### config.mk
export PLATFORM = ihp-sg13g2
export DESIGN_NAME = hash_row_pe_dispatcher
export DESIGN_NICKNAME = d
export VERILOG_FILES = /design/src/rtl/hash_row_pe_dispatcher_pkg.sv /design/src/rtl/hash_row_pe_dispatcher_rr_pick.sv /design/src/rtl/hash_row_pe_dispatcher.sv
export SDC_FILE = /design/constraint.sdc
export NUM_CORES = 1
export LEC_CHECK = 0
export ABC_CLOCK_PERIOD_IN_PS = 3000
export BUFFER_PORTS_ARGS = -buffer_cell sg13g2_buf_1
export CAP_MARGIN = 20
export CORE_UTILIZATION = 40
export DETAILED_ROUTE_END_ITERATION = 10
export PLACE_DENSITY_LB_ADDON = 0.12
export SLEW_MARGIN = 20
export SYNTH_ARGS = -nofsm -noshare
export SYNTH_HDL_FRONTEND = slang
export SYNTH_SLANG_ARGS = --single-unit
### constraint.sdc
create_clock -name clk -period 3 [get_ports clk]
set_clock_uncertainty 0.05 [all_clocks]
set_input_delay 0 -clock clk [delete_from_list [all_inputs] [get_ports clk]]
set_output_delay 0 -clock clk [all_outputs]
set_load 0.005 [all_outputs]
### src/rtl/hash_row_pe_dispatcher_pkg.sv
// Shared widths, FSM encodings and job helpers for the hash row PE dispatcher.
// The optional perf counters are controlled by HASH_DISPATCH_PERF_CNT_EN in the top.
package hash_row_pe_dispatcher_pkg;

  localparam int HASH_ISSUE_WIDTH      = 4;
  localparam int HASH_ISSUE_WIDTH_LOG2 = 2;
  localparam int ADDR_WIDTH            = 16;
  localparam int META_MATCH_LEN_WIDTH  = 5;
  localparam int JOB_W = 2*ADDR_WIDTH + META_MATCH_LEN_WIDTH + 1 + 8;

  localparam logic [1:0] DISP_S_IDLE  = 2'd0;
  localparam logic [1:0] DISP_S_ISSUE = 2'd1;
  localparam logic [1:0] DISP_S_DRAIN = 2'd2;

  localparam logic [HASH_ISSUE_WIDTH-1:0] SLOT_ONE = HASH_ISSUE_WIDTH'(1);

  typedef logic [HASH_ISSUE_WIDTH_LOG2-1:0] slot_idx_t;

  typedef struct packed {
    logic [ADDR_WIDTH-1:0]           head_addr;
    logic [ADDR_WIDTH-1:0]           history_addr;
    logic [META_MATCH_LEN_WIDTH-1:0] meta_match_len;
    logic                            meta_match_can_ext;
    logic [7:0]                      data;
  } job_t;

  function automatic slot_idx_t lowest_slot(input logic [HASH_ISSUE_WIDTH-1:0] mask);
    lowest_slot = '0;
    for (int i = HASH_ISSUE_WIDTH-1; i >= 0; i--) begin
      if (mask[i]) lowest_slot = slot_idx_t'(i);
    end
  endfunction

  // Slot head address wraps modulo 2^ADDR_WIDTH by construction.
  function automatic job_t build_job(
    input logic [ADDR_WIDTH-1:0]                            head,
    input logic [HASH_ISSUE_WIDTH*ADDR_WIDTH-1:0]           hist,
    input logic [HASH_ISSUE_WIDTH*META_MATCH_LEN_WIDTH-1:0] meta,
    input logic [HASH_ISSUE_WIDTH-1:0]                      can_ext,
    input logic [HASH_ISSUE_WIDTH*8-1:0]                    data,
    input slot_idx_t                                        slot
  );
    job_t j;
    j.head_addr          = head + ADDR_WIDTH'(slot);
    j.history_addr       = hist[slot*ADDR_WIDTH +: ADDR_WIDTH];
    j.meta_match_len     = meta[slot*META_MATCH_LEN_WIDTH +: META_MATCH_LEN_WIDTH];
    j.meta_match_can_ext = can_ext[slot];
    j.data               = data[slot*8 +: 8];
    return j;
  endfunction

endpackage

### src/rtl/hash_row_pe_dispatcher_rr_pick.sv
// Combinational round-robin picker: first set bit of ready searching cyclically from ptr.
// When nothing is ready, found=0 and idx=ptr.
module hash_row_pe_dispatcher_rr_pick #(
  parameter int N     = 4,
  parameter int IDX_W = 2
) (
  input  logic [N-1:0]     ready,
  input  logic [IDX_W-1:0] ptr,
  output logic             found,
  output logic [IDX_W-1:0] idx
);

  logic [IDX_W:0] cand;

  // Walk offsets from the far end so the nearest ready index wins last.
  always_comb begin
    found = 1'b0;
    idx   = ptr;
    cand  = '0;
    for (int i = N-1; i >= 0; i--) begin
      cand = {1'b0, ptr} + (IDX_W+1)'(i);
      if (cand >= (IDX_W+1)'(N)) cand = cand - (IDX_W+1)'(N);
      if (ready[cand[IDX_W-1:0]]) begin
        found = 1'b1;
        idx   = cand[IDX_W-1:0];
      end
    end
  end

endmodule

### src/rtl/hash_row_pe_dispatcher.sv
// Serializes valid history slots of a hash row into single-candidate jobs, round-robin over
// NUM_PE match PEs, and drains on delimited rows. Optional macro: HASH_DISPATCH_PERF_CNT_EN.
module hash_row_pe_dispatcher
  import hash_row_pe_dispatcher_pkg::*;
#(
  parameter int NUM_PE      = 4,
  parameter int NUM_PE_LOG2 = 2
) (
  input  logic                                            clk,
  input  logic                                            rst_n,
  input  logic                                            row_valid,
  input  logic [ADDR_WIDTH-1:0]                           row_head_addr,
  input  logic [HASH_ISSUE_WIDTH-1:0]                     row_history_valid,
  input  logic [HASH_ISSUE_WIDTH*ADDR_WIDTH-1:0]           row_history_addr,
  input  logic [HASH_ISSUE_WIDTH*META_MATCH_LEN_WIDTH-1:0] row_meta_match_len,
  input  logic [HASH_ISSUE_WIDTH-1:0]                     row_meta_match_can_ext,
  input  logic [HASH_ISSUE_WIDTH*8-1:0]                   row_data,
  input  logic                                            row_delim,
  output logic                                            row_ready,
  output logic [NUM_PE-1:0]                               job_valid,
  input  logic [NUM_PE-1:0]                               job_ready,
  output logic [ADDR_WIDTH-1:0]                           job_head_addr,
  output logic [ADDR_WIDTH-1:0]                           job_history_addr,
  output logic [META_MATCH_LEN_WIDTH-1:0]                 job_meta_match_len,
  output logic                                            job_meta_match_can_ext,
  output logic [7:0]                                      job_data,
  input  logic [NUM_PE-1:0]                               pe_idle,
  output logic                                            done_valid,
  input  logic                                            done_ready,
  output logic [1:0]                                      dbg_state
`ifdef HASH_DISPATCH_PERF_CNT_EN
  ,
  output logic [31:0]                                     perf_stall_cycles,
  output logic [31:0]                                     perf_jobs
`endif
);

  // Handshakes: a transfer happens on a rising clk edge where valid and ready are both high.
  // valid, once raised, holds with a stable payload until that transfer; valid never depends
  // combinationally on ready, and ready may change freely.

  logic [1:0]                                      state_q, state_d;
  logic                                            row_ready_q, row_ready_d;
  logic [NUM_PE-1:0]                               job_valid_q, job_valid_d;
  logic [NUM_PE_LOG2-1:0]                          tgt_q, tgt_d;
  logic [NUM_PE_LOG2-1:0]                          rr_ptr_q, rr_ptr_d;
  logic [HASH_ISSUE_WIDTH-1:0]                     mask_q, mask_d;
  slot_idx_t                                       slot_q, slot_d;
  logic                                            delim_q, delim_d;
  logic                                            done_valid_q, done_valid_d;
  logic                                            idle_seen_q, idle_seen_d;
  logic [ADDR_WIDTH-1:0]                           head_q, head_d;
  logic [HASH_ISSUE_WIDTH*ADDR_WIDTH-1:0]           hist_q, hist_d;
  logic [HASH_ISSUE_WIDTH*META_MATCH_LEN_WIDTH-1:0] meta_q, meta_d;
  logic [HASH_ISSUE_WIDTH-1:0]                     can_ext_q, can_ext_d;
  logic [HASH_ISSUE_WIDTH*8-1:0]                   data_q, data_d;
  job_t                                            job_q, job_d;

  logic                        accept;
  logic                        job_hs;
  logic                        done_hs;
  logic                        all_idle;
  logic [NUM_PE_LOG2-1:0]      next_ptr;
  logic [NUM_PE_LOG2-1:0]      pick_ptr;
  logic                        pick_found;
  logic [NUM_PE_LOG2-1:0]      pick_idx;
  logic [NUM_PE_LOG2-1:0]      tgt_sel;
  logic [HASH_ISSUE_WIDTH-1:0] mask_rem;

  assign accept   = row_ready_q & row_valid;
  assign job_hs   = |(job_valid_q & job_ready);
  assign done_hs  = done_valid_q & done_ready;
  assign all_idle = &pe_idle;
  assign next_ptr = (tgt_q == NUM_PE_LOG2'(NUM_PE-1)) ? '0 : tgt_q + 1'b1;
  // A job loaded on the handshake cycle is searched from the post-handshake pointer.
  assign pick_ptr = job_hs ? next_ptr : rr_ptr_q;
  assign tgt_sel  = pick_found ? pick_idx : pick_ptr;
  assign mask_rem = mask_q & ~(SLOT_ONE << slot_q);

  hash_row_pe_dispatcher_rr_pick #(
    .N     (NUM_PE),
    .IDX_W (NUM_PE_LOG2)
  ) u_rr_pick (
    .ready (job_ready),
    .ptr   (pick_ptr),
    .found (pick_found),
    .idx   (pick_idx)
  );

  always_comb begin
    state_d      = state_q;
    job_valid_d  = job_valid_q;
    tgt_d        = tgt_q;
    rr_ptr_d     = rr_ptr_q;
    mask_d       = mask_q;
    slot_d       = slot_q;
    delim_d      = delim_q;
    done_valid_d = done_valid_q;
    idle_seen_d  = 1'b0;
    head_d       = head_q;
    hist_d       = hist_q;
    meta_d       = meta_q;
    can_ext_d    = can_ext_q;
    data_d       = data_q;
    job_d        = job_q;

    case (state_q)
      DISP_S_IDLE: begin
        if (accept) begin
          head_d    = row_head_addr;
          hist_d    = row_history_addr;
          meta_d    = row_meta_match_len;
          can_ext_d = row_meta_match_can_ext;
          data_d    = row_data;
          mask_d    = row_history_valid;
          delim_d   = row_delim;
          if (row_history_valid != '0) begin
            slot_d      = lowest_slot(row_history_valid);
            job_d       = build_job(row_head_addr, row_history_addr, row_meta_match_len,
                                    row_meta_match_can_ext, row_data,
                                    lowest_slot(row_history_valid));
            job_valid_d          = '0;
            job_valid_d[tgt_sel] = 1'b1;
            tgt_d       = tgt_sel;
            state_d     = DISP_S_ISSUE;
          end else if (row_delim) begin
            state_d = DISP_S_DRAIN;
          end
        end
      end
      DISP_S_ISSUE: begin
        if (job_hs) begin
          rr_ptr_d = next_ptr;
          mask_d   = mask_rem;
          if (mask_rem != '0) begin
            slot_d      = lowest_slot(mask_rem);
            job_d       = build_job(head_q, hist_q, meta_q, can_ext_q, data_q,
                                    lowest_slot(mask_rem));
            job_valid_d          = '0;
            job_valid_d[tgt_sel] = 1'b1;
            tgt_d       = tgt_sel;
          end else begin
            job_valid_d = '0;
            state_d     = delim_q ? DISP_S_DRAIN : DISP_S_IDLE;
          end
        end
      end
      DISP_S_DRAIN: begin
        // PEs may still report idle the cycle after taking the last job, so require
        // one full registered cycle of all-idle before signalling done.
        idle_seen_d = all_idle & ~done_hs;
        if (done_hs) begin
          done_valid_d = 1'b0;
          state_d      = DISP_S_IDLE;
        end else if (idle_seen_q && all_idle) begin
          done_valid_d = 1'b1;
        end
      end
      default: begin
        state_d      = DISP_S_IDLE;
        job_valid_d  = '0;
        done_valid_d = 1'b0;
      end
    endcase

    row_ready_d = (state_d == DISP_S_IDLE);
  end

  always_ff @(posedge clk or negedge rst_n) begin
    if (!rst_n) begin
      state_q      <= DISP_S_IDLE;
      row_ready_q  <= 1'b0;
      job_valid_q  <= '0;
      tgt_q        <= '0;
      rr_ptr_q     <= '0;
      mask_q       <= '0;
      slot_q       <= '0;
      delim_q      <= 1'b0;
      done_valid_q <= 1'b0;
      idle_seen_q  <= 1'b0;
      head_q       <= '0;
      hist_q       <= '0;
      meta_q       <= '0;
      can_ext_q    <= '0;
      data_q       <= '0;
      job_q        <= '0;
    end else begin
      state_q      <= state_d;
      row_ready_q  <= row_ready_d;
      job_valid_q  <= job_valid_d;
      tgt_q        <= tgt_d;
      rr_ptr_q     <= rr_ptr_d;
      mask_q       <= mask_d;
      slot_q       <= slot_d;
      delim_q      <= delim_d;
      done_valid_q <= done_valid_d;
      idle_seen_q  <= idle_seen_d;
      head_q       <= head_d;
      hist_q       <= hist_d;
      meta_q       <= meta_d;
      can_ext_q    <= can_ext_d;
      data_q       <= data_d;
      job_q        <= job_d;
    end
  end

  assign row_ready              = row_ready_q;
  assign job_valid              = job_valid_q;
  assign job_head_addr          = job_q.head_addr;
  assign job_history_addr       = job_q.history_addr;
  assign job_meta_match_len     = job_q.meta_match_len;
  assign job_meta_match_can_ext = job_q.meta_match_can_ext;
  assign job_data               = job_q.data;
  assign done_valid             = done_valid_q;
  assign dbg_state              = state_q;

`ifdef HASH_DISPATCH_PERF_CNT_EN
  logic [31:0] perf_stall_q, perf_stall_d;
  logic [31:0] perf_jobs_q, perf_jobs_d;

  always_comb begin
    perf_stall_d = perf_stall_q;
    perf_jobs_d  = perf_jobs_q;
    if ((job_valid_q != '0) && !job_hs && (perf_stall_q != '1)) perf_stall_d = perf_stall_q + 1'b1;
    if (job_hs && (perf_jobs_q != '1)) perf_jobs_d = perf_jobs_q + 1'b1;
  end

  always_ff @(posedge clk or negedge rst_n) begin
    if (!rst_n) begin
      perf_stall_q <= '0;
      perf_jobs_q  <= '0;
    end else begin
      perf_stall_q <= perf_stall_d;
      perf_jobs_q  <= perf_jobs_d;
    end
  end

  assign perf_stall_cycles = perf_stall_q;
  assign perf_jobs         = perf_jobs_q;
`endif

endmodule

# Word level (Yosys, flattened, before mapping)
# Index checks and enable logic that the tools add are counted.
word_totals:
  register_bits: 202
  in_bits: 153
  word_cells: 157
op_classes:
  n_addsub: 10
  n_mul: 2
  magnitude_cmp: 12
  n_eq_ne: 8
  n_shift: 7
  mux: 74
  bitwise: 9
  reduce_logical: 15
op_table:
  columns: ["cell", "count"]
  rows:
  - ["$mux 46", 4]
  - ["$shiftx 64x7->16", 2]
  - ["$pmux 46 s2", 1]
  - ["$mux 2", 36]
  - ["$shiftx 32x6->8", 2]
  - ["$shiftx 20x6->5", 2]
  - ["$add 16x2->16", 2]
  - ["$mux 4", 6]
  - ["$lt 2x3->1 const B", 7]
  - ["$mux 1", 14]
  - ["$bmux 1 s2", 6]
  - ["$pmux 4 s3", 1]
  - ["$mul 2x3->5 const B", 2]
  - ["$ge 3x3->1 const B", 3]
  - ["$and 4x4->4", 2]
  - ["$ne 2x2->1 const B", 4]
  - ["$pmux 2 s2", 2]
  - ["$pmux 4 s2", 1]
  - ["$reduce_and 4->1", 2]
  - ["$reduce_bool 4->1", 2]
  - ["$sub 2x1->2 const B", 4]
  - ["$add 2x2->3 const B", 2]
  - ["$pmux 2 s3", 1]
  - ["$reduce_and 5->1", 1]
  - ["20 further kinds", 28]

# Depth between registers and ports, before layout
# Gate-level depths: netlist (run 1).
logic_depth:
  depth_word: 20
  depth_mapped: 13

# Hierarchy
# Synthesis (run 1) repeated with hierarchy kept, for this count alone.
hier_totals:
  hier_cells: 1020
  area_unflattened_um2: 20161.2
by_module_without_submodules:
  columns: ["module", "instances", "cells_per_inst", "area_each_um2", "seq_area_each_um2"]
  rows:
  - ["hash_row_pe_dispatcher", 1, 1003, 20001.5, 9895.7]
  - ["hash_row_pe_dispatcher_rr_pick", 1, 17, 159.7, 0.0]

# Least setup slack after synthesis (run 1)
# OpenSTA, ideal clock, no wires.
synth_timing:
  kind: "register -> register"
  start: "reg slot_q[0]"
  end: "reg job_q (netlist bit job_head_addr[13])"
  setup_ns: 0.127
  t_arrival_ns: 1.360
  required_time_ns: 2.823
  setup_slack_ns: 1.462
  path_stages_with_launch: 10
  path_buffers: 2
  cell_sequence: "dfrbpq_1 buf_16 nor2b_2 o21ai_1 nand4_1 o21ai_1 and4_1 buf_4 mux2_1 o21ai_1"
synth_between:
  elab_chain_cells: 14
  elab_cells_between_ends: 17
synth_lines:
  columns: ["element", "line", "rtl"]
  rows:
  - ["from (decl)", "hash_row_pe_dispatcher.sv:48", "slot_idx_t slot_q, slot_d;"]
  - ["from (signal assigned)", "hash_row_pe_dispatcher.sv:194", "slot_q <= slot_d;"]
  - ["$shl 1x2->4 (*)", "hash_row_pe_dispatcher.sv:78", "assign mask_rem = mask_q & ~(SLOT_ONE << slot_q);"]
  - ["$not 4->4 (*)", "hash_row_pe_dispatcher.sv:78", null]
  - ["$and 4x4->4 (*)", "hash_row_pe_dispatcher.sv:78", null]
  - ["$mux 2 (4 in a row)", "hash_row_pe_dispatcher_pkg.sv:30", "if (mask[i]) lowest_slot = slot_idx_t'(i);"]
  - ["$mux 2", null, null]
  - ["$mux 2", "hash_row_pe_dispatcher.sv:132", "if (job_hs) begin"]
  - ["$mux 2", "hash_row_pe_dispatcher.sv:107", "case (state_q)"]
  - ["$add 16x2->16", "hash_row_pe_dispatcher_pkg.sv:44", "j.head_addr = head + ADDR_WIDTH'(slot);"]
  - ["$mux 46", "hash_row_pe_dispatcher.sv:135", "if (mask_rem != '0) begin"]
  - ["$mux 46", "hash_row_pe_dispatcher.sv:132", null]
  - ["$pmux 46 s2", "hash_row_pe_dispatcher.sv:107", null]
  - ["to (signal assigned)", "hash_row_pe_dispatcher.sv:203", "job_q <= job_d;"]
  - ["to (decl)", "hash_row_pe_dispatcher.sv:57", "job_t job_q, job_d;"]
# Every way passes the cells marked *; elsewhere a longest branch is shown, timed or not. The select of a mux whose other input is x is not followed.
# A chain may end at the register's enable or synchronous reset.

# Final worst setup path (run 1)
layout_timing:
  start: "reg slot_q[0]"
  end: "reg job_q (netlist bit job_history_addr[0])"
layout_between:
  elab_chain_cells: 14
  elab_cells_between_ends: 17
layout_lines:
  columns: ["element", "line", "rtl"]
  rows:
  - ["$shl 1x2->4 (*)", "hash_row_pe_dispatcher.sv:78", null]
  - ["$not 4->4 (*)", "hash_row_pe_dispatcher.sv:78", null]
  - ["$and 4x4->4 (*)", "hash_row_pe_dispatcher.sv:78", null]
  - ["$mux 2 (4 in a row)", "hash_row_pe_dispatcher_pkg.sv:30", null]
  - ["$mux 2", null, null]
  - ["$mux 2", "hash_row_pe_dispatcher.sv:132", null]
  - ["$mux 2", "hash_row_pe_dispatcher.sv:107", null]
  - ["$shiftx 64x7->16", "hash_row_pe_dispatcher_pkg.sv:45", "j.history_addr = hist[slot*ADDR_WIDTH +: ADDR_WIDTH];"]
  - ["$mux 46", "hash_row_pe_dispatcher.sv:135", null]
  - ["$mux 46", "hash_row_pe_dispatcher.sv:132", null]
  - ["$pmux 46 s2", "hash_row_pe_dispatcher.sv:107", null]
# Marked as above.

==> results of run 1 <==
## layer usage
metal / part of all wire (%) / vias up / track usage [%]
Metal1: - / 4542 / -
Metal4: 1.5 / 2 / 0
Metal5: 0.0045 / - / 0
Metal2: 51 / 3990 / 20.5
Metal3: 48 / 89 / 15.1
## layout by cell type, fill, tap and decap left out, drive strengths merged
master       synthesis  layout
nor2               111     111
o21ai               43      43
a21oi               25      25
and2                21      21
nand2b              22      22
xor2                 6       6
and3                 5       5
a221oi               6       6
or4                  3       3
nand3               21      21
buf                 81     363
or2                  4       4
mux2               210     210
a21o                43      43
or3                  2       2
mux4                23      23
dfrbpq             202     202
nand3b               2       2
nand4               10      10
a22oi               13      13
nor2b               11      11
and4                 8       8
inv                 16      16
xnor2               12      12
nand2               40      40
nor4                33      33
dlygate4sd3          0     147
nor3                 7       7
## layout make-up
cell class	count	area, sq um	area share (%)
Sequential cell	202	9900	39.3
Multi-Input combinational cell	681	8960	35.6
Timing Repair Buffer	476	4790	19.0
Clock buffer	34	1430	5.70
Inverter	16	87.1	0.346
## cells by family after synthesis
kind of cell    count (synthesis)  synth area share [%]
compound gates                130                  7.04
simple gates                  300                  13.3
flops                         202                  50.1
buf+inv                        97                  4.59
xor+xnor                       18                  1.32
mux                           233                  23.7
## state kept, by name, indices dropped and copies added (netlist names)
register	flops
hist_q	64
mask_q	4
meta_q	20
rr_ptr_q	2
tgt_q	2
job_meta_match_can_ext	1
job_valid	4
job_head_addr	16
head_q	16
data_q	32
job_data	8
done_valid	1
row_ready	1
slot_q	2
dbg_state	2
can_ext_q	4
delim_q	1
idle_seen_q	1
job_history_addr	16
job_meta_match_len	5
## worst paths after layout
path / from / endpoint / slack [ns] / cells after the start
setup reg to reg: slot_q[0] / job_history_addr[0] / 0.92 / 10
setup / recovery: slot_q[0] / job_history_addr[0] / 0.92 / 10
hold reg to reg: job_head_addr[8] / job_head_addr[8] / 0.23 / 2
max in group asynchronous: rst_n / job_head_addr[8] / 1.95 / 5
min in group clk: row_valid / dbg_state[1] / 0.04 / 5
hold / removal: rst_n / hist_q[2] / 0.03 / 1
## what timing repair did
item | in CTS | in global routing
endpoints found under the hold margin | 156 | 0
hold buffers | 147 | 0
resized for setup | 0 | 0
## cell usage after synthesis, drive strengths merged
master and n:
and2 21, nor2b 11, inv 16, nand4 10, xnor2 12, mux4 23, nor3 7, o21ai 43
nand3b 2, and4 8, nand2b 22, nand2 40, or2 4, a22oi 13, nor2 111, nand3 21
a21o 43, and3 5, nor4 33, or4 3, a221oi 6, or3 2, buf 81, xor2 6
mux2 210, a21oi 25, dfrbpq 202
## report_power, final
part	switching (mW)	total (mW)	internal (mW)
Sequential	0.521	6.04	5.51
Clock	0.806	2.32	1.52
Combinational	1.87	4.18	2.31
Total	3.20	12.5	9.34
## critical path, stage by stage, from the launching register on
cell and delay (ns):
dfrbpq_1 0.19, buf_1 0.16, nor2b_1 0.07, a21o_1 0.11
a22oi_1 0.11, buf_1 0.26, buf_1 0.43, mux4_1 0.27
nor2_1 0.04, nor4_1 0.17, a21o_1 0.10
## metrics by stage
step / worst slack [ns] / std cells / util [%] / hold slack (ns) / total power, mW
2_1_floorplan: 1.46 / 980 / - / 0.0470 / 9.11
3_3_place_gp: 0.932 / 1228 / 43.9 / 0.131 / 10.1
3_5_place_dp: 0.891 / 1228 / 43.9 / 0.145 / 10.2
4_1_cts: 0.878 / 1409 / 51.8 / 0.00222 / 12.6
5_1_grt: 0.692 / 1409 / 51.8 / 0.0476 / 13.2
6_report: 0.919 / 1409 / 51.8 / 0.0295 / 12.5
==> run_results.csv, run 1 <==
group,metric,value,unit
floorplanning,core,48600,sq um
detailed_routing,drtIter0Drc,330,
global_routing,grt_max_degree,9,
finish,antenna_cells,0,
clock_tree,clock_tree.root_cell,"buf_8",
placement,dpl.hpwl,33.9,mm
logic_synthesis,syn-num-nets,1133,
detailed_routing,wl_metal3,21.3,mm
finish,finalInstanceArea,25200,sq um
logic_synthesis,seq_area_frac_synth,50.1,%
logic_synthesis,yosysTopAreaCellShare,50.1,%
logic_synthesis,synth_area_leaders,"dfrbpq_1 (50%), mux2_1 (19%), mux4_1 (4.4%)",
clock_tree,cts.sinks,202,
clock_tree,postCtsSetupRepairBufs,0,
global_routing,grt_pass1_wl,67.9,mm
job,drv_cap,0,
global_routing,antenna_found_initial,0,
pwr,p_per_area,498,nW/um^2
pwr,p_leak,1660,nW
clock_tree,numCtsBuffers,31,
floorplanning,nWellTaps,0,
floorplanning,dieArea,66200,sq um
detailed_routing,drc_errors,0,
worst_setup_path,arrival,2.21,ns
clock_tree,htreeDepth,2,
logic_synthesis,netlist_area,19800,sq um
timing,setup_tns,0,ns
placement,gp_congestion,0.542,
clock_tree,ctsLongestPathBuffers,3,
floorplanning,die_y,257,um
timing,period_minus_slack,2.08,ns
placement,port_buffers,206,
logic_synthesis,synth_cell_types,32,
logic_synthesis,synth_area_leader_cell,"dfrbpq_1",
floorplanning,start_util,40.7,%
timing,rsz0062_at_grt,"no",
pwr,ir_drop,6050,uV
floorplanning,ios,207,
timing,period_share,69.4,%
timing,report.final.hold_viol_count,0,
detailed_routing,wl_metal2,22.7,mm
timing,drv_slew,0,
timing,worstMarginPinSlew,0.537,ns
detailed_routing,final_antenna_net_count,0,
placement,place_area,21300,sq um
detailed_routing,via_per_inst,6.12,
detailed_routing,drt-total-wl,44.6,mm
finish,area.growth.synth_to_final,27.3,%
floorplanning,die_x,257,um
timing,setup_viol,0,
detailed_routing,dr_total_vias,8623,
global_routing,grt_pass1_vias,9458,
logic_synthesis,syn-mean-instance-area,20.2,sq um
finish,drive_above_1_share,2.56,%
logic_synthesis,ys_ff_latch,202,
detailed_routing,wl_metal4,686,um
logic_synthesis,yosysWarnings,1,
global_routing,track_usage,8.78,%
clock_tree,clk_pin_slew,0.03,ns
run_status,status,"finished clean",
finish,layout.nets,1561,
finish,fillers,2633,
worst_setup_path,cp-start-kind,"flip-flop",
clock_tree,cts_tree,"built",
worst_setup_path,worstPathRequired,3.13,ns
worst_setup_path,worstSetupPathType,"reg2reg",
timing,max_slew_margin,78.6,%
worst_setup_path,path_max_fanout,8,
detailed_routing,dr.pass1.iters,4,
logic_synthesis,synthCells,980,
timing,drv_fanout,0,
floorplanning,rows,58,
detailed_routing,wl_per_cell,31.7,um
hold_path,hold_class,"in2async",
clock_tree,clock_latency,0.30,ns
timing,max_freq,481,MHz
global_routing,grt_overflow,0,
worst_setup_path,endpoint_kind,"flip-flop",
Power figures use the tool's default switching activity.
==> run 2, diff against run 1 <==
--- a/config.mk
+++ b/config.mk
@@ -5,7 +5,8 @@
 export SDC_FILE = /design/constraint.sdc
 export NUM_CORES = 1
 export LEC_CHECK = 0
-export ABC_CLOCK_PERIOD_IN_PS = 3000
+export ABC_AREA = 1
+export ABC_CLOCK_PERIOD_IN_PS = 2100
 export BUFFER_PORTS_ARGS = -buffer_cell sg13g2_buf_1
 export CAP_MARGIN = 20
 export CORE_UTILIZATION = 40
==> constraint.sdc (replaced) <==
create_clock -name clk -period 2.1 [get_ports clk]
set_clock_uncertainty 0.05 [all_clocks]
set_input_delay 0 -clock clk [delete_from_list [all_inputs] [get_ports clk]]
set_output_delay 0 -clock clk [all_outputs]
set_load 0.005 [all_outputs]
==> run 2 against run 1 <==
  * Power is 38% higher
  * Worst setup slack worse by 0.85 ns
  * Flip-flop and latch count stayed put
  * Synthesized cell count rose by 32%
  * Die area down 1.1%
  * Non-clock buffer count rose by 68
  * Combinational power is 32% higher
==> run_results.csv, run 2 <==
group,metric,value,unit
finish,area.growth.synth_to_final,31.3,%
finish,layout.nets,1939,
clock_tree,htreeDepth,2,
floorplanning,ios,207,
run_status,status,"finished clean",
job,drv_cap,0,
global_routing,grt_pass1_vias,11200,
clock_tree,cts.sinks,202,
clock_tree,clk_pin_slew,0.03,ns
finish,final_common_cell,"buf_1",
worst_setup_path,critPathBufInv,1,
placement,dpl_worst_slack,-0.0443,ns
detailed_routing,wl_metal2,24.3,mm
worst_setup_path,arrival,2.17,ns
logic_synthesis,synth-simple-area-share,15.1,%
timing,max_freq,491,MHz
worst_setup_path,critPathMaxStageDelay,0.41,ns
floorplanning,nWellTaps,0,
finish,largestRegisters,"hist_q (64), data_q (32), meta_q (20)",
placement,port_buffers,206,
logic_synthesis,synthCells,1297,
logic_synthesis,synth_compound_gate_area_share,19.4,%
detailed_routing,wl_metal4,1.26,mm
placement,gp_congestion,0.527,
logic_synthesis,netlist_area,19500,sq um
logic_synthesis,yosysTopAreaCellShare,50.7,%
logic_synthesis,synthMuxAreaShare,6.70,%
timing,drv_slew,0,
timing,worstMarginPinSlew,0.310,ns
finish,final_core_util,53.0,%
logic_synthesis,synthFlopType,"dfrbpq_1",
finish,largest_reg_flops,64,
global_routing,track_usage,9.65,%
pwr,p_leak,1580,nW
detailed_routing,drt-total-wl,48.2,mm
worst_setup_path,cp_slowest_cell,"dlygate4sd3_1",
worst_setup_path,worstPathRequired,2.24,ns
logic_synthesis,synth_area_leader_cell,"dfrbpq_1",
floorplanning,die_x,256,um
hold_path,hold_class,"in2reg",
timing,setup_tns,0,ns
global_routing,grt_overflow,0,
floorplanning,core,48300,sq um
logic_synthesis,seq_area_frac_synth,50.7,%
clock_tree,cts_tree,"built",
logic_synthesis,synth.most_common_cell,"dfrbpq_1",
floorplanning,die_y,256,um
finish,largest_register,"hist_q",
worst_setup_path,cpLargestDelayFamily,"simple AND/OR/NAND/NOR gates",
finish,antenna_cells,0,
detailed_routing,drc_errors,0,
detailed_routing,wl_metal3,22.6,mm
logic_synthesis,syn-num-nets,1450,
worst_setup_path,endpoint_kind,"flip-flop",
logic_synthesis,synth_xor_area_share,0.372,%
pwr,ir_drop,12900,uV
detailed_routing,dr.pass1.iters,4,
global_routing,antenna_found_initial,0,
worst_setup_path,crit_chain,"dlygate4sd3_1 > o21ai_1 > xnor2_1 > nand2_1 > nand2b_1 > nand4_1 > nor3_2 > nand4_1 > nor3_2 > nand4_1 > or2_1 > a21oi_1 > nand2_1 > nand2_1",
clock_tree,numCtsBuffers,31,
finish,drive_above_1_share,3.92,%
detailed_routing,wl_per_cell,27.0,um
timing,max_slew_margin,87.6,%
pwr,power,17.3,mW
timing,period_minus_slack,2.04,ns
detailed_routing,drtIter0Drc,493,
worst_setup_path,path_max_fanout,4,
logic_synthesis,ys_top_cells_by_count,"dfrbpq_1 (202), a21oi_1 (186), o21ai_1 (159)",
worst_setup_path,worstSetupPathType,"in2reg",
timing,post-route-worst-setup-slack,0.0647,ns
detailed_routing,dr_total_vias,10400,
timing,rsz0062_at_grt,"yes",
clock_tree,clock_tree.root_cell,"buf_8",
detailed_routing,via_per_inst,5.83,
pwr,p_per_area,674,nW/um^2
finish,stdcell_count,1787,
placement,dp.cells,1590,
logic_synthesis,synth_cell_types,25,
clock_tree,clock_latency,0.30,ns
global_routing,grt_pass1_wl,74.9,mm
timing,drv_fanout,0,
logic_synthesis,ys_ff_latch,202,
placement,dpl.hpwl,36.4,mm
floorplanning,rows,58,
finish,mostFrequentLayoutCells,"buf_1 (378), dfrbpq_1 (200), a21oi_1 (186), o21ai_1 (159), inv_1 (154)",
timing,period_share,96.9,%
logic_synthesis,synth_comb_area_leader,"compound AO/OA/AOI/OAI gates",
finish,finalInstanceArea,25600,sq um
logic_synthesis,syn-mean-instance-area,15.0,sq um
placement,place_area,21700,sq um
worst_setup_path,cp-start-kind,"input port",
detailed_routing,top_layer_used,"Metal4",
timing,setup_viol,0,
logic_synthesis,yosysWarnings,1,
floorplanning,start_util,40.4,%
floorplanning,dieArea,65500,sq um
clock_tree,ctsLongestPathBuffers,3,
timing,report.final.hold_viol_count,0,
logic_synthesis,synth_area_leaders,"dfrbpq_1 (51%), a21oi_1 (8.6%), o21ai_1 (7.4%)",
global_routing,grt_max_degree,9,
detailed_routing,final_antenna_net_count,0,
timing,hold_ws,0.125,ns
[run 2: power breakdown]
part	switching, mW	internal, mW	total (mW)
clock	1.17	2.17	3.34
sequential	0.610	7.81	8.42
combinational	3.22	2.29	5.50
total	5.00	12.3	17.3
[run 2: worst min-delay path: cells and delay by family]
kind / cells / cell delay [ns]
AOI/OAI and AO/OA: 2 / 0.23
and+or+nand+nor: 3 / 0.14
buffers and inverters: 1 / 0.05
[run 2: what timing repair did]
action	4_1_cts	5_1_grt
gates resized for setup	3	8
pin swaps	8	20
hold buffers	145	0
setup buffers	9	15
setup endpoints to repair	2	24
hold endpoints to repair	163	0
[run 2: layer usage]
| metal | vias to the layer above | global-route usage, % |
|---|---|---|
| Metal1 | 5476 | - |
| Metal2 | 4779 | 22.5 |
| Metal3 | 162 | 16.4 |
| Metal4 | 0 | 0.325 |
| Metal5 | - | 0 |
[run 2: cell type report]
| cell class | count | area [sq um] |
|---|---|---|
| inverters | 156 | 856 |
| clock buffers | 34 | 1430 |
| multi-input cells | 851 | 8110 |
| repair buffers | 544 | 5320 |
| fillers | 2748 | 22700 |
| flip-flops and latches | 202 | 9900 |
[run 2: cell families (layout without fill, tap and decap cells)]
kind of cell    Yosys count  count (layout)
buf+inv                 244             734
flops                   202             202
mux                      72              72
xor+xnor                  5               5
compound gates          404             404
simple gates            370             370
[run 2: final timing paths]
check	from	endpoint	slack [ns]	cells after the start
min reg2reg	job_head_addr[0]	job_head_addr[0]	0.24	2
min	row_valid	job_valid[1]	0.12	6
max reg2reg	slot_q[1]	job_head_addr[14]	0.07	15
min in group asynchronous	rst_n	hist_q[47]	0.24	2
max	row_history_valid[2]	job_head_addr[15]	0.06	14
max in group asynchronous	rst_n	idle_seen_q	1.30	4
==> run 3, diff against run 2 <==
==> constraint.sdc (replaced) <==
create_clock -name clk -period 2.1 [get_ports clk]
set_clock_uncertainty 0.05 [all_clocks]
set_input_delay 0.63 -clock clk [delete_from_list [all_inputs] [get_ports clk]]
set_output_delay 0.63 -clock clk [all_outputs]
set_load 0.005 [all_outputs]
==> run 3 against run 2 <==
  * Wire length is 2.4% lower
  * Hold slack improved by 0.12 ns
  * Sequential power hardly changed
  * Cell count down 4.0%
  * Power up 1.7%
  * Count of clock-buffer cells in the layout did not move
  * Sequential share of layout area grew 2.1 points
==> run_results.csv, run 3 (same netlist as run 2, synthesis figures left out) <==
group,metric,value,unit
clock_tree,clk_pin_slew,0.03,ns
timing,period_minus_slack,2.09,ns
detailed_routing,drtIter0Drc,568,
pwr,ir_drop,32900,uV
timing,setup_tns,0,ns
pwr,pwr-share-seq,48.0,%
global_routing,antenna_found_initial,0,
worst_setup_path,worstPathRequired,2.24,ns
detailed_routing,wl_per_cell,27.4,um
timing,setup_viol,0,
worst_setup_path,worstSetupPathType,"reg2reg",
placement,dpl_worst_slack,-0.391,ns
clock_tree,numCtsBuffers,31,
pwr,pwr-share-clk,19.0,%
worst_setup_path,arrival,2.23,ns
global_routing,grt_overflow,0,
timing,report.final.hold_viol_count,0,
finish,final_common_cell,"buf_1",
timing,max_slew_margin,89.1,%
floorplanning,start_util,40.4,%
clock_tree,cts.sinks,202,
finish,drive_above_1_share,7.63,%
detailed_routing,drc_errors,0,
floorplanning,ios,207,
pwr,internal-power,12.5,mW
timing,hold_ws,0.244,ns
timing,drv_fanout,0,
job,drv_cap,0,
placement,dpl.hpwl,37.1,mm
pwr,combPwrFrac,33.0,%
pwr,p_per_area,723,nW/um^2
finish,mostFrequentLayoutCells,"buf_1 (405), dfrbpq_1 (200), a21oi_1 (181), o21ai_1 (159), inv_1 (153)",
timing,max_freq,477,MHz
hold_path,hold_class,"reg2reg",
clock_tree,clock_tree.root_cell,"buf_8",
timing,period_share,99.7,%
floorplanning,core,48300,sq um
worst_setup_path,cp-start-kind,"flip-flop",
finish,largestRegisters,"hist_q (64), data_q (32), meta_q (20)",
clock_tree,ctsLongestPathBuffers,3,
finish,final_core_util,50.3,%
detailed_routing,dr.pass1.iters,5,
detailed_routing,via_per_inst,5.92,
global_routing,grt_pass1_vias,10700,
clock_tree,clock_latency,0.30,ns
pwr,sw_frac_of_total,29.0,%
detailed_routing,drt-total-wl,47.0,mm
finish,largest_reg_flops,64,
pwr,switchingPower,5.09,mW
timing,post-route-worst-setup-slack,0.00554,ns
floorplanning,dieArea,65500,sq um
finish,layout.nets,1868,
floorplanning,nWellTaps,0,
finish,largest_register,"hist_q",
timing,rsz0062_at_grt,"yes",
detailed_routing,final_antenna_net_count,0,
floorplanning,rows,58,
worst_setup_path,path_max_fanout,6,
worst_setup_path,endpoint_kind,"flip-flop",
placement,gp_congestion,0.527,
timing,drv_slew,0,
floorplanning,die_y,256,um
placement,port_buffers,206,
floorplanning,die_x,256,um
clock_tree,postCtsHoldBufs,0,
detailed_routing,dr_total_vias,10200,
pwr,p_leak,1620,nW
finish,area.growth.synth_to_final,24.6,%
global_routing,track_usage,9.33,%
global_routing,grt_pass1_wl,72.5,mm
worst_setup_path,r2r_slack,0.006,ns
global_routing,grt_max_degree,9,
finish,antenna_cells,0,
clock_tree,htreeDepth,2,
run_status,status,"finished clean",
timing,worstMarginPinSlew,0.274,ns
clock_tree,cts_tree,"built",
-- run 3: changes by cell type in the layout (fill, tap and decap cells not counted), sizes merged --
cell / change
buf: +74
dlygate4sd2: -1
dlygate4sd3: -144
-- run 3: path summary, 6_finish.rpt --
kind | startpoint | to | cells after the start
worst max-delay path | slot_q[1] | job_head_addr[15] | 17
worst min-delay path | idle_seen_q | done_valid | 2
worst max register to register | slot_q[1] | job_head_addr[15] | 17
worst min register to register | idle_seen_q | done_valid | 2
max in group asynchronous | rst_n | data_q[0] | 3
min in group asynchronous | rst_n | job_meta_match_len[0] | 1
-- run 3: repair_timing --
item / in CTS / in global routing
resized for setup: 12 / 29
setup buffers: 23 / 16
pin swaps: 18 / 23
setup endpoints to repair: 4 / 54
-- run 3: final cells by class --
cell class                      count  area, sq um
Multi-Input combinational cell    851         8160
Inverter                          156          858
Fill cell                        2903        24000
Clock buffer                       34         1430
Timing Repair Buffer              473         3960
Sequential cell                   202         9900
-- run 3: routing by layer --
layer,vias to the layer above,GRT usage [%],share of wire (%),wire length [um]
Metal4,2,0.272,2.6,1230
Metal2,4628,21.5,50,23400
Metal1,5339,-,-,-
Metal3,186,16.1,48,22400
Metal5,-,0,0,0
-- run 3: power groups by stage --
stage | Sequential, mW | Combinational, mW | Clock, mW
floorplan | 8.28 | 3.57 | 0
CTS | 8.44 | 5.71 | 3.37
finish | 8.43 | 5.79 | 3.34
global placement | 8.46 | 5.56 | 0
detailed placement | 8.46 | 5.60 | 0
global route | 8.58 | 6.57 | 3.50
-- run 3: per-stage QoR --
stage	power, mW	cells	instance area (sq um)
after floorplan	11.9	1297	19500
after global placement	14.0	1648	22400
after detailed placement	14.1	1648	22400
after CTS	17.5	1704	24100
after global routing	18.7	1716	24300
final	17.6	1716	24300
-- run 3: worst max-delay path, cell delays in order, from the launching register on --
cell and delay, ns:
dfrbpq_2 0.21, buf_1 0.08, a21oi_2 0.09, nor2_1 0.08
nor2_2 0.12, nor2_2 0.06, o21ai_1 0.13, nand4_1 0.18
nor3_2 0.12, nand4_1 0.13, buf_2 0.12, nor3_2 0.15
nand3_1 0.17, nor2b_1 0.09, nand2_1 0.07, nand3_1 0.04
nand2_1 0.06, nand2_1 0.03
